`config.mk`:
```
export PLATFORM = asap7
export DESIGN_NAME = aud_channel_out
export DESIGN_NICKNAME = d
export VERILOG_FILES = /design/src/rtl/aud_channel_out.sv
export SDC_FILE = /design/constraint.sdc
export NUM_CORES = 1
export LEC_CHECK = 0
export CAP_MARGIN = 20
export CORE_ASPECT_RATIO = 1.2
export CORE_MARGIN = 1
export CORE_UTILIZATION = 40
export CORNER = BC
export DETAILED_ROUTE_END_ITERATION = 10
export DONT_BUFFER_PORTS = 1
export GPL_ROUTABILITY_DRIVEN = 0
export SYNTH_ARGS = -nofsm -noshare
export SYNTH_HDL_FRONTEND = slang
export SYNTH_SLANG_ARGS = --single-unit
```
`constraint.sdc`:
```
# times in ps, capacitances in fF
create_clock -name clk -period 1000 [get_ports clk]
set_input_delay 100 -clock clk [delete_from_list [all_inputs] [get_ports clk]]
set_output_delay 100 -clock clk [all_outputs]
set_load 5 [all_outputs]
```
`src/rtl/aud_channel_out.sv`:
```
// Audio channel output stage: distortion selection against shared polynomial
// counters, optional high-pass on channels 1/2, per-channel volume and a registered sum.
module aud_channel_out (
  input  logic       clk,
  input  logic       reset,
  input  logic       enp,
  input  logic [7:0] D,
  input  logic       Addr1w,
  input  logic       Addr3w,
  input  logic       Addr5w,
  input  logic       Addr7w,
  input  logic       Addr8w,
  input  logic [4:1] Timer,
  input  logic       rstAudPhase,
  output logic [4:1] chBit,
  output logic [5:0] AudOut
);

  logic [4:1][7:0] audc_reg;
  logic [7:0]      audctl_reg;
  logic [3:0]      poly4_reg;
  logic [4:0]      poly5_reg;
  logic [8:0]      poly9_reg;
  logic [16:0]     poly17_reg;
  logic [4:1]      tf_reg;
  logic            hp1_reg;
  logic            hp2_reg;
  logic [5:0]      aud_out_reg;

  logic [4:1]      wr;
  logic [4:1]      tf_next;
  logic [4:1][5:0] lvl;
  logic            poly_n;
  logic [5:0]      sum_next;

  assign wr     = {Addr7w, Addr5w, Addr3w, Addr1w};
  assign poly_n = audctl_reg[7] ? poly9_reg[0] : poly17_reg[0];

  assign chBit[1] = audctl_reg[2] ? (tf_reg[1] ^ hp1_reg) : tf_reg[1];
  assign chBit[2] = audctl_reg[1] ? (tf_reg[2] ^ hp2_reg) : tf_reg[2];
  assign chBit[3] = tf_reg[3];
  assign chBit[4] = tf_reg[4];

  // Per-channel tone decision and volume gating; poly outputs are the pre-shift values.
  for (genvar gi = 1; gi <= 4; gi++) begin : g_chan
    assign tf_next[gi] = (!audc_reg[gi][7] && !poly5_reg[0]) ? tf_reg[gi] :
                         audc_reg[gi][5] ? ~tf_reg[gi] :
                         audc_reg[gi][6] ? poly4_reg[0] : poly_n;
    assign lvl[gi] = (audc_reg[gi][4] | chBit[gi]) ? {2'b00, audc_reg[gi][3:0]} : 6'd0;
  end

  assign sum_next = lvl[1] + lvl[2] + lvl[3] + lvl[4];

  always_ff @(posedge clk) begin
    if (reset) begin
      audc_reg    <= '0;
      audctl_reg  <= '0;
      poly4_reg   <= '0;
      poly5_reg   <= '0;
      poly9_reg   <= '0;
      poly17_reg  <= '0;
      tf_reg      <= '0;
      hp1_reg     <= 1'b0;
      hp2_reg     <= 1'b0;
      aud_out_reg <= '0;
    end else if (enp) begin
      for (int i = 1; i <= 4; i++) begin
        if (wr[i]) audc_reg[i] <= D;
      end
      if (Addr8w) audctl_reg <= D;

      // Right-shifting LFSRs with XNOR feedback, so all-zeros is a legal start state.
      poly4_reg  <= {~(poly4_reg[0]  ^ poly4_reg[1]),  poly4_reg[3:1]};
      poly5_reg  <= {~(poly5_reg[0]  ^ poly5_reg[2]),  poly5_reg[4:1]};
      poly9_reg  <= {~(poly9_reg[0]  ^ poly9_reg[4]),  poly9_reg[8:1]};
      poly17_reg <= {~(poly17_reg[0] ^ poly17_reg[5]), poly17_reg[16:1]};

      if (rstAudPhase) begin
        tf_reg  <= '0;
        hp1_reg <= 1'b0;
        hp2_reg <= 1'b0;
      end else begin
        for (int i = 1; i <= 4; i++) begin
          if (Timer[i]) tf_reg[i] <= tf_next[i];
        end
        if (Timer[3]) hp1_reg <= tf_reg[1];
        if (Timer[4]) hp2_reg <= tf_reg[2];
      end

      aud_out_reg <= sum_next;
    end
  end

  assign AudOut = aud_out_reg;

endmodule

```
==> summary.txt, run 1 <==
Critical path
  • Critical path required time: 1035 ps
  • Crit path DAT: 407 ps
  • Slowest-stage cell, CP: FAx1
  • Kind of critical path: reg2reg
  • CP cell instances: NOR2x1 -> XNOR2x2 -> NOR2x1 -> NOR2x1 -> FAx1 -> INVx1 -> FAx1 -> FAx1 -> INVx1 -> MAJx2 -> MAJx2 -> AOI21x1
  • CP Launch Type: flip-flop
  • Worst Setup End Kind: flip-flop
  • Reg2Reg Launch Point: audctl_reg[2]$_SDFFE_PP0P_
  • Worst setup path start: audctl_reg[2]$_SDFFE_PP0P_
  • Max incr delay on CP: 71 ps
  • CP max FO: 4

Logic synthesis
  • Mean Syn Cell Area: 0.135 um2
  • Complex-gate fraction of the synthesized area: 20.5%
  • Commonest cells post-synth: NAND2x1, DFFHQNx1, OA211x2
  • Post-synthesis xor/xnor area fraction: about 3.2%
  • Combinational family with the most area after synthesis: simple AND/OR/NAND/NOR gates
  • Synth warnings: 1
  • Synth area leader: DFFHQNx1
  • Mapped Cells: 412
  • Post-synth design cell area: around 56 um2
  • Ys flop type: DFFHQNx1
  • Syn nets: about 440
  • Most common cell in the netlist: NAND2x1
  • Post-synthesis simple-gate area fraction: 22.0%
  • Register area share after synthesis: 43.0%
  • Async set-reset flop share out of synthesis: 0%
  • Post-synthesis cell type count: 26
  • Adder-cell share of the synthesized area: 3.64%
  • Yosys top cell area share: 43.0%
  • Number of synthesized register bits: just over 80
  • Ranking of synthesized cells by area: DFFHQNx1, OA211x2, NAND2x1, NOR2x1, INVx1

Floorplan
  • Die Wd: 12.8 um
  • Die height: about 15 um
  • Die area: 191 um2
  • Starting Density: 41.0%
  • Row count: between 40 and 50
  • Top Ports: 31
  • Core Box Area: 136 um2

Timing
  • Fmax: 2.69 GHz
  • Clk_skew: 3.56 ps
  • RSZ-0062 raised after global routing: false
  • Fin crit period: roughly 370 ps
  • Slew Limit Fails: 0
  • Sum Neg Setup Slack: 0 ps
  • Period utilization: 37.1%
  • Max_slew headroom: about 63%
  • Worst-margin pin slew: 118 ps
  • Final Hold Violating Endpoints: 0
  • Final setup violation count: 0
  • Worst hold margin: ~45 ps

Finish
  • Area Overhead vs Synth: 4.30%
  • Filler cell count: around 670
  • # diodes: 0
  • Design Area, Final: 58.1 um2
  • Cell Count, Final, Fillers Out: 494
  • Max FFs per register: 32
  • Nets@finish: 425
  • Share of layout cells above drive strength 1: 30.5%

Clock network
  • CTS Hold Bufs: 0
  • Worst-Skew Late Latency: 48 ps
  • Reg clk slew, reported paths: 18 ps
  • Longest Clk Path Bufs: 2
  • CTS root buf: BUFx4
  • CTS resizes: 0
  • Htree depth: 3
  • Post-CTS setup buffer count: 0
  • CTS tree: built
  • CTS Buf Count: 9
  • Clk sinks: between 80 and 90

Power
  • Leak: 34.9 nW
  • P per Cell Area: 4570 nW/um2
  • Max VDD drop: 1.20 mV

Place
  • Post-Place Cell Area: 56.1 um2
  • Detail Placement HPWL: 619 um
  • # port buffers: 0
  • Dpl cells: 479

Route
  • DR iter-0 viols: 145
  • Per-cell routed wire length: around 1.8 um
  • Total detailed-routing wirelength: 913 um
  • Vias/cell: 6.71
  • Via count: 3313
  • # DRC: 0
  • Remaining antenna violation count after routing: 0
  • Initial DRT Pass Iterations: 5

GRT
  • Grt ovf: 0
  • Vias in the first global route: 3094
  • Pin count of the biggest net entering global routing: 80
  • GRT Util Overall: 6.00%
  • Global-route wire length before repair: between 1 and 1.5 mm

Job
  • Number of max-cap violations: 0

Min path
  • HP Class: reg2reg
  • HP Start: AudOut[5]$_SDFFE_PP0P_

Outcome
  • Status: finished clean
where the power goes:
part	switching (W)	internal, W
registers	0.00000689	0.000132
logic	0.0000171	0.0000187
clock network	0.0000413	0.0000488
layer usage:
metal,global-route usage (%),vias to the layer above,wire [um]
M1,-,1327,-
M2,14.0,1824,380
M3,11.0,142,433
M4,2.46,20,72
M5,2.15,0,27
M6,0,0,0
M7,0,-,0
path summary, 6_finish.rpt:
kind / end / slack, ps / cells past startpoint
worst max-delay path: AudOut[5]$_SDFFE_PP0P_ / 629 / 12
worst min-delay path: AudOut[5]$_SDFFE_PP0P_ / 45 / 2
worst max register to register: AudOut[5]$_SDFFE_PP0P_ / 629 / 12
worst min register to register: AudOut[5]$_SDFFE_PP0P_ / 45 / 2
logic make-up after synthesis:
| logic type | count (synthesis) |
|---|---|
| xor+xnor | 11 |
| compound gates | 100 |
| flops | 82 |
| fa+ha+maj | 11 |
| simple gates | 138 |
| buf+inv | 70 |
worst max-delay path: cells and delay by family (launching register included):
family	cells	cell delay, ps
AOI/OAI and AO/OA	1	8
adders and majority gates	5	192
xor gates and xnor gates	1	34
and+or+nand+nor	3	51
DFF	1	43
buffers and inverters	2	28
cell usage in the layout (no fill, tap or decap), types with 3 or more instances in the layout:
cell      instances
AND4x1            3
OR3x1             6
AND2x2            4
FAx1              8
MAJx2             3
OA211x2          76
NAND2x1          85
AO21x1            8
INVx1            41
AND3x1            4
XNOR2x2          10
DFFHQNx1         82
OA21x2            8
BUFx4             9
NOR2x1           31
AO32x1            4
through the flow:
| stage | setup slack [ps] | util (%) | power, W |
|---|---|---|---|
| CTS | 629 | 42.8 | 0.000267 |
| global route | 607 | 42.8 | 0.000272 |
| detailed placement | 627 | 41.3 | 0.000179 |
| floorplan | 653 | - | 0.000180 |
| finish | 629 | 42.8 | 0.000265 |
| global placement | 639 | 41.3 | 0.000179 |
layout make-up:
type                       instances  area [um2]  area share, %
sequential                        82        23.9           41.2
multi-input combinational        260        27.5           47.4
inverter                          43        1.94           3.34
clock buffer                      15        1.97           3.39
tap                               94        2.74           4.72
No activity file was read; power rests on OpenSTA's default activity.
==> run 2: changes to the inputs <==
Clock period 1000 ps to 320 ps, I/O delays scaled along.
==> summary.txt, run 2 (synthesis gave the netlist of run 1 again) <==
Critical path
  • Top Family by Delay on Critical Path: simple AND/OR/NAND/NOR gates
  • Worst r2r path cells: 13
  • Max incr delay on CP: 42 ps
  • Setup slack, reg-to-reg: 6 ps
  • Worst path buffer plus inverter count: 3
  • CP max FO: 3
  • Worst Setup End Kind: flip-flop
  • Critical path required time: between 300 and 400 ps
  • Slowest-stage cell, CP: DFFHQNx1
  • Crit path DAT: around 350 ps
  • Kind of critical path: reg2reg
  • CP Launch Type: flip-flop
  • Critical Path Stages: 13
  • CP cell instances: NOR2x1 -> XNOR2x2 -> NOR2x2 -> BUFx6f -> NOR2x1 -> FAx1 -> INVx1 -> FAx1 -> BUFx3 -> XNOR2x2 -> OR5x1 -> AND4x1 -> AOI211x1

Route
  • Via count: 3506
  • Initial DRT Pass Iterations: 4
  • DR iter-0 viols: roughly 120
  • # DRC: 0
  • Per-cell routed wire length: 1.89 um
  • Remaining antenna violation count after routing: 0
  • Total detailed-routing wirelength: about 1.0 mm
  • Vias/cell: around 6.5

Timing
  • Worst-margin pin slew: 120 ps
  • Fmax: 3.19 GHz
  • Final worst-path setup slack: 6.03 ps
  • Max_slew headroom: 62.4%
  • Final setup violation count: 0
  • Fin crit period: 314 ps
  • Final Hold Violating Endpoints: 0
  • Clk_skew: 3.57 ps
  • Worst hold margin: 1.60 ps
  • RSZ-0062 raised after global routing: true
  • Slew Limit Fails: 0
  • Period utilization: 98.1%

Floorplan
  • Row count: 47
  • Core Box Area: between 100 and 150 um2
  • Die area: between 150 and 200 um2
  • Starting Density: 41.0%
  • Top Ports: 31
  • Die Wd: 12.8 um
  • Die height: roughly 15 um

GRT
  • Global-route wire length before repair: 1.63 mm
  • Vias in the first global route: 3390
  • GRT Util Overall: 6.67%
  • Grt ovf: 0
  • Pin count of the biggest net entering global routing: 80

Clock network
  • Reg clk slew, reported paths: 20 ps
  • Htree depth: 3
  • CTS tree: built
  • Worst-Skew Late Latency: approximately 49 ps
  • CTS Buf Count: 9
  • Longest Clk Path Bufs: 2
  • CTS root buf: BUFx4
  • Clk sinks: 82

Place
  • Post-Place Cell Area: 57.6 um2
  • # port buffers: 0
  • Dpl ws: -23.3 ps
  • Detail Placement HPWL: about 640 um

Finish
  • Design Area, Final: 62.2 um2
  • Final core utilization: a little under half
  • Commonest non-fill, non-tap cell in the layout: NAND2x1
  • Area occupied by registers: about 24 um2
  • # diodes: 0
  • Nets@finish: 467
  • Area of the multi-input gates: 27.7 um2
  • Commonest non-fill, non-tap cells in the layout: NAND2x1, DFFHQNx1, OA211x2, INVx1, NOR2x1
  • Filler cell count: 668
  • Area Overhead vs Synth: 11.7%
  • Share of layout cells above drive strength 1: a little under two fifths
  • Max FFs per register: 32

Outcome
  • Status: finished clean

Power
  • Total Power: 0.000854 W
  • Max VDD drop: 2.97 mV
  • Switch Pwr: around 0.00023 W
  • Combinational power share: 15.8%
  • P per Cell Area: 13700 nW/um2
  • Leak: 39.2 nW
  • Internal power: 0.000626 W
  • Share of power burned in registers: between 50% and 60%
  • Clk pwr share: between 30% and 40%
  • Sw Ratio: about a quarter

Job
  • Number of max-cap violations: 0

Min path
  • HP Class: in2reg
  • Hold path depth: 3
[run 2: changes by cell type in the layout (fill, tap and decap cells not counted)]
cell,previous run,this run
INVx3,2,3
BUFx3,0,22
BUFx6f,0,2
BUFx4f,2,0
NOR2x1,31,28
NOR2x2,0,3
CKINVDCx5p33,0,2
BUFx2,2,19
XNOR2x2,10,11
BUFx24,1,0
XNOR2x1,1,0
BUFx12,1,3
[run 2: tightest hold or removal path, cell delays in order]
cell	delay (ps)
AO21x1	11
NAND2x1	5
AO32x1	14
[run 2: per-layer routing]
| metal | global-route usage [%] | vias up | share of wire, % | wire, um |
|---|---|---|---|---|
| M4 | 2.31 | 25 | 6.1 | 62 |
| M5 | 1.92 | 0 | 2.7 | 27 |
| M1 | - | 1413 | - | - |
| M6 | 0 | 0 | 0 | 0 |
| M7 | 0 | - | 0 | 0 |
| M3 | 13.5 | 118 | 50 | 510 |
| M2 | 14.8 | 1950 | 41 | 414 |
[run 2: layout make-up]
| class | count | share of cell area, % |
|---|---|---|
| tap | 94 | 4.41 |
| clock inverter | 3 | 1.15 |
| timing repair buffer | 42 | 5.67 |
| clock buffer | 13 | 2.72 |
| multi-input combinational | 260 | 44.5 |
| inverter | 43 | 3.12 |
| sequential | 82 | 38.5 |
[run 2: power groups by stage]
stage	Clock, W	Sequential (W)	Combinational (W)
4_1_cts	0.000288	0.000434	0.000133
3_3_place_gp	0	0.000448	0.000119
6_report	0.000285	0.000434	0.000135
2_1_floorplan	0	0.000445	0.000118
3_5_place_dp	0	0.000448	0.000120
5_1_grt	0.000298	0.000435	0.000142
[run 2: through the flow]
stage,cells,TNS (ps)
after global placement,495,-39.9
after floorplan,412,-37.2
after detailed placement,495,-57.9
after CTS,534,0
after global routing,537,-9.62
final,537,0
[run 2: timing repair]
action | CTS | global route
hold endpoints to repair | 46 | 1
setup buffers | 6 | 2
gates resized for setup | 0 | 3
hold buffers | 17 | 1
pin swaps | 11 | 11
endpoints found under the setup margin | 3 | 2
[run 2: path summary, 6_finish.rpt]
path                         startpoint                endpoint
max          audctl_reg[2]$_SDFFE_PP0P_  AudOut[4]$_SDFFE_PP0P_
max reg2reg  audctl_reg[2]$_SDFFE_PP0P_  AudOut[4]$_SDFFE_PP0P_
min reg2reg      AudOut[5]$_SDFFE_PP0P_  AudOut[5]$_SDFFE_PP0P_
min                         rstAudPhase  tf_reg[3]$_SDFFE_PP0P_
==> run 3: changes to the inputs <==
Settings changed: GPL_ROUTABILITY_DRIVEN 0 to unset, MAX_ROUTING_LAYER set to M5.
==> summary.txt, run 3 (synthesis gave the netlist of run 1 again) <==
Outcome
  • Status: finished clean

Critical path
  • Critical path required time: 357 ps
  • Kind of critical path: reg2reg
  • CP Launch Type: flip-flop
  • Setup slack, reg-to-reg: 3 ps
  • Reg2Reg Launch Point: audctl_reg[2]$_SDFFE_PP0P_
  • CP max FO: 3
  • Worst setup path start: audctl_reg[2]$_SDFFE_PP0P_
  • Crit path DAT: 354 ps
  • Worst Setup End Kind: flip-flop

Floorplan
  • Top Ports: 31
  • Die area: 191 um2
  • Row count: 47
  • Die Wd: approximately 13 um
  • Die height: between 10 and 15 um
  • Starting Density: 41.0%
  • Core Box Area: 136 um2

Place
  • # port buffers: 0
  • Detail Placement HPWL: 643 um
  • Dpl cells: 495
  • Post-Place Cell Area: 57.6 um2
  • GP Congestion: 0.541

Power
  • Total Power: ~0.00091 W
  • P per Cell Area: 14600 nW/um2
  • Max VDD drop: 4.37 mV
  • Leak: approximately 39 nW

GRT
  • Vias in the first global route: approximately 3300
  • GRT Util Overall: 8.50%
  • M4 Use GR: 1.88%
  • Grt ovf: 0
  • M2 usage: 14.4%
  • GR Util M3: 13.4%
  • Global-route wire length before repair: between 1.5 and 2 mm
  • Pin count of the biggest net entering global routing: 80
  • Gr busiest metal: M2

Route
  • Vias/cell: ~6.6
  • Total detailed-routing wirelength: ~980 um
  • Remaining antenna violation count after routing: 0
  • Via count: between 3000 and 4000
  • # DRC: 0
  • DR iter-0 viols: 97
  • Per-cell routed wire length: about 1.8 um
  • Initial DRT Pass Iterations: 2

Finish
  • Filler cell count: approximately 700
  • Commonest non-fill, non-tap cell in the layout: NAND2x1
  • Commonest non-fill, non-tap cells in the layout: NAND2x1, DFFHQNx1, OA211x2, INVx1, NOR2x1
  • Cell Count, Final, Fillers Out: between 500 and 600
  • Max FFs per register: 32
  • Nets@finish: 463
  • # diodes: 0
  • Final core utilization: between 40 and 50%
  • Share of layout cells above drive strength 1: about two fifths
  • Area Overhead vs Synth: 11.4%
  • Design Area, Final: 62.0 um2

Min path
  • HP Class: in2reg
  • HP Start: rstAudPhase

Timing
  • Max_slew headroom: a little over three fifths
  • Slew Limit Fails: 0
  • Period utilization: 99.2%
  • Worst-margin pin slew: 118 ps
  • RSZ-0062 raised after global routing: true
  • Final setup violation count: 0
  • Final Hold Violating Endpoints: 0
  • Fin crit period: around 320 ps
  • Sum Neg Setup Slack: 0 ps
  • Fmax: 3.15 GHz
  • Clk_skew: 3.49 ps

Clock network
  • CTS Buf Count: 9
  • CTS root buf: BUFx4
  • Htree depth: 3
  • Clk sinks: 82
  • Worst-Skew Late Latency: 48 ps
  • Longest Clk Path Bufs: 2
  • CTS tree: built
  • Reg clk slew, reported paths: between 15 and 20 ps

Job
  • Number of max-cap violations: 0
## run 3: changes by cell type in the layout (fill, tap and decap cells not counted), sizes merged
cell	before	now
BUF	55	53
CKINVDC	2	0
## run 3: critical path, stage by stage, from the launching register on
cell      delay, ps
DFFHQNx1         42
NOR2x1           11
XNOR2x2          29
NOR2x2           12
BUFx6f           15
NOR2x1            9
FAx1             31
INVx1            14
FAx1             33
BUFx3            20
XNOR2x2          25
OR5x1            36
AND4x1           17
AOI211x1         11
## run 3: where the power goes
part	switching, W	leakage (nW)	total [W]	internal (W)
Combinational	0.0000624	23.9	0.000133	0.0000702
Clock	0.000137	2.19	0.000338	0.000201
Sequential	0.0000210	13.3	0.000434	0.000413
## run 3: final cells by class
| class | count | area (um2) | share of cell area (%) |
|---|---|---|---|
| multi-input cells | 260 | 27.8 | 44.8 |
| flip-flops and latches | 82 | 23.9 | 38.6 |
| repair buffers | 38 | 3.18 | 5.12 |
| well taps | 94 | 2.74 | 4.42 |
| clock buffers | 15 | 2.41 | 3.88 |
| inverters | 43 | 1.94 | 3.13 |
| clock inverters | 1 | 0.0729 | 0.118 |
## run 3: worst paths after layout
| check | endpoint | cells after the start |
|---|---|---|
| setup reg to reg | AudOut[4]$_SDFFE_PP0P_ | 13 |
| hold reg to reg | AudOut[5]$_SDFFE_PP0P_ | 2 |
| setup / recovery | AudOut[4]$_SDFFE_PP0P_ | 13 |
| hold / removal | tf_reg[3]$_SDFFE_PP0P_ | 3 |
## run 3: metrics by stage
stage	hold slack [ps]	worst slack, ps
2_1_floorplan	42.4	-20.4
3_3_place_gp	28.6	-17.0
5_1_grt	1.11	-6.45
6_report	3.07	2.55
4_1_cts	0.0713	0.525
3_5_place_dp	28.8	-24.4
## run 3: metal layers
layer / routed length, um / share of wire, % / up-vias
M1: - / - / 1405
M2: 397 / 41 / 1945
M7: 0 / 0 / -
M3: 502 / 51 / 130
M5: 26 / 2.7 / 0
M6: 0 / 0 / 0
M4: 49 / 5.0 / 28
## run 3: timing repair
item                                   in CTS  in global routing
resized for setup                           0                  5
setup buffers                               4                  2
hold buffers                               14                  2
setup endpoints to repair                   3                  2
pin swaps                                  11                 12
endpoints found under the hold margin      49                  2
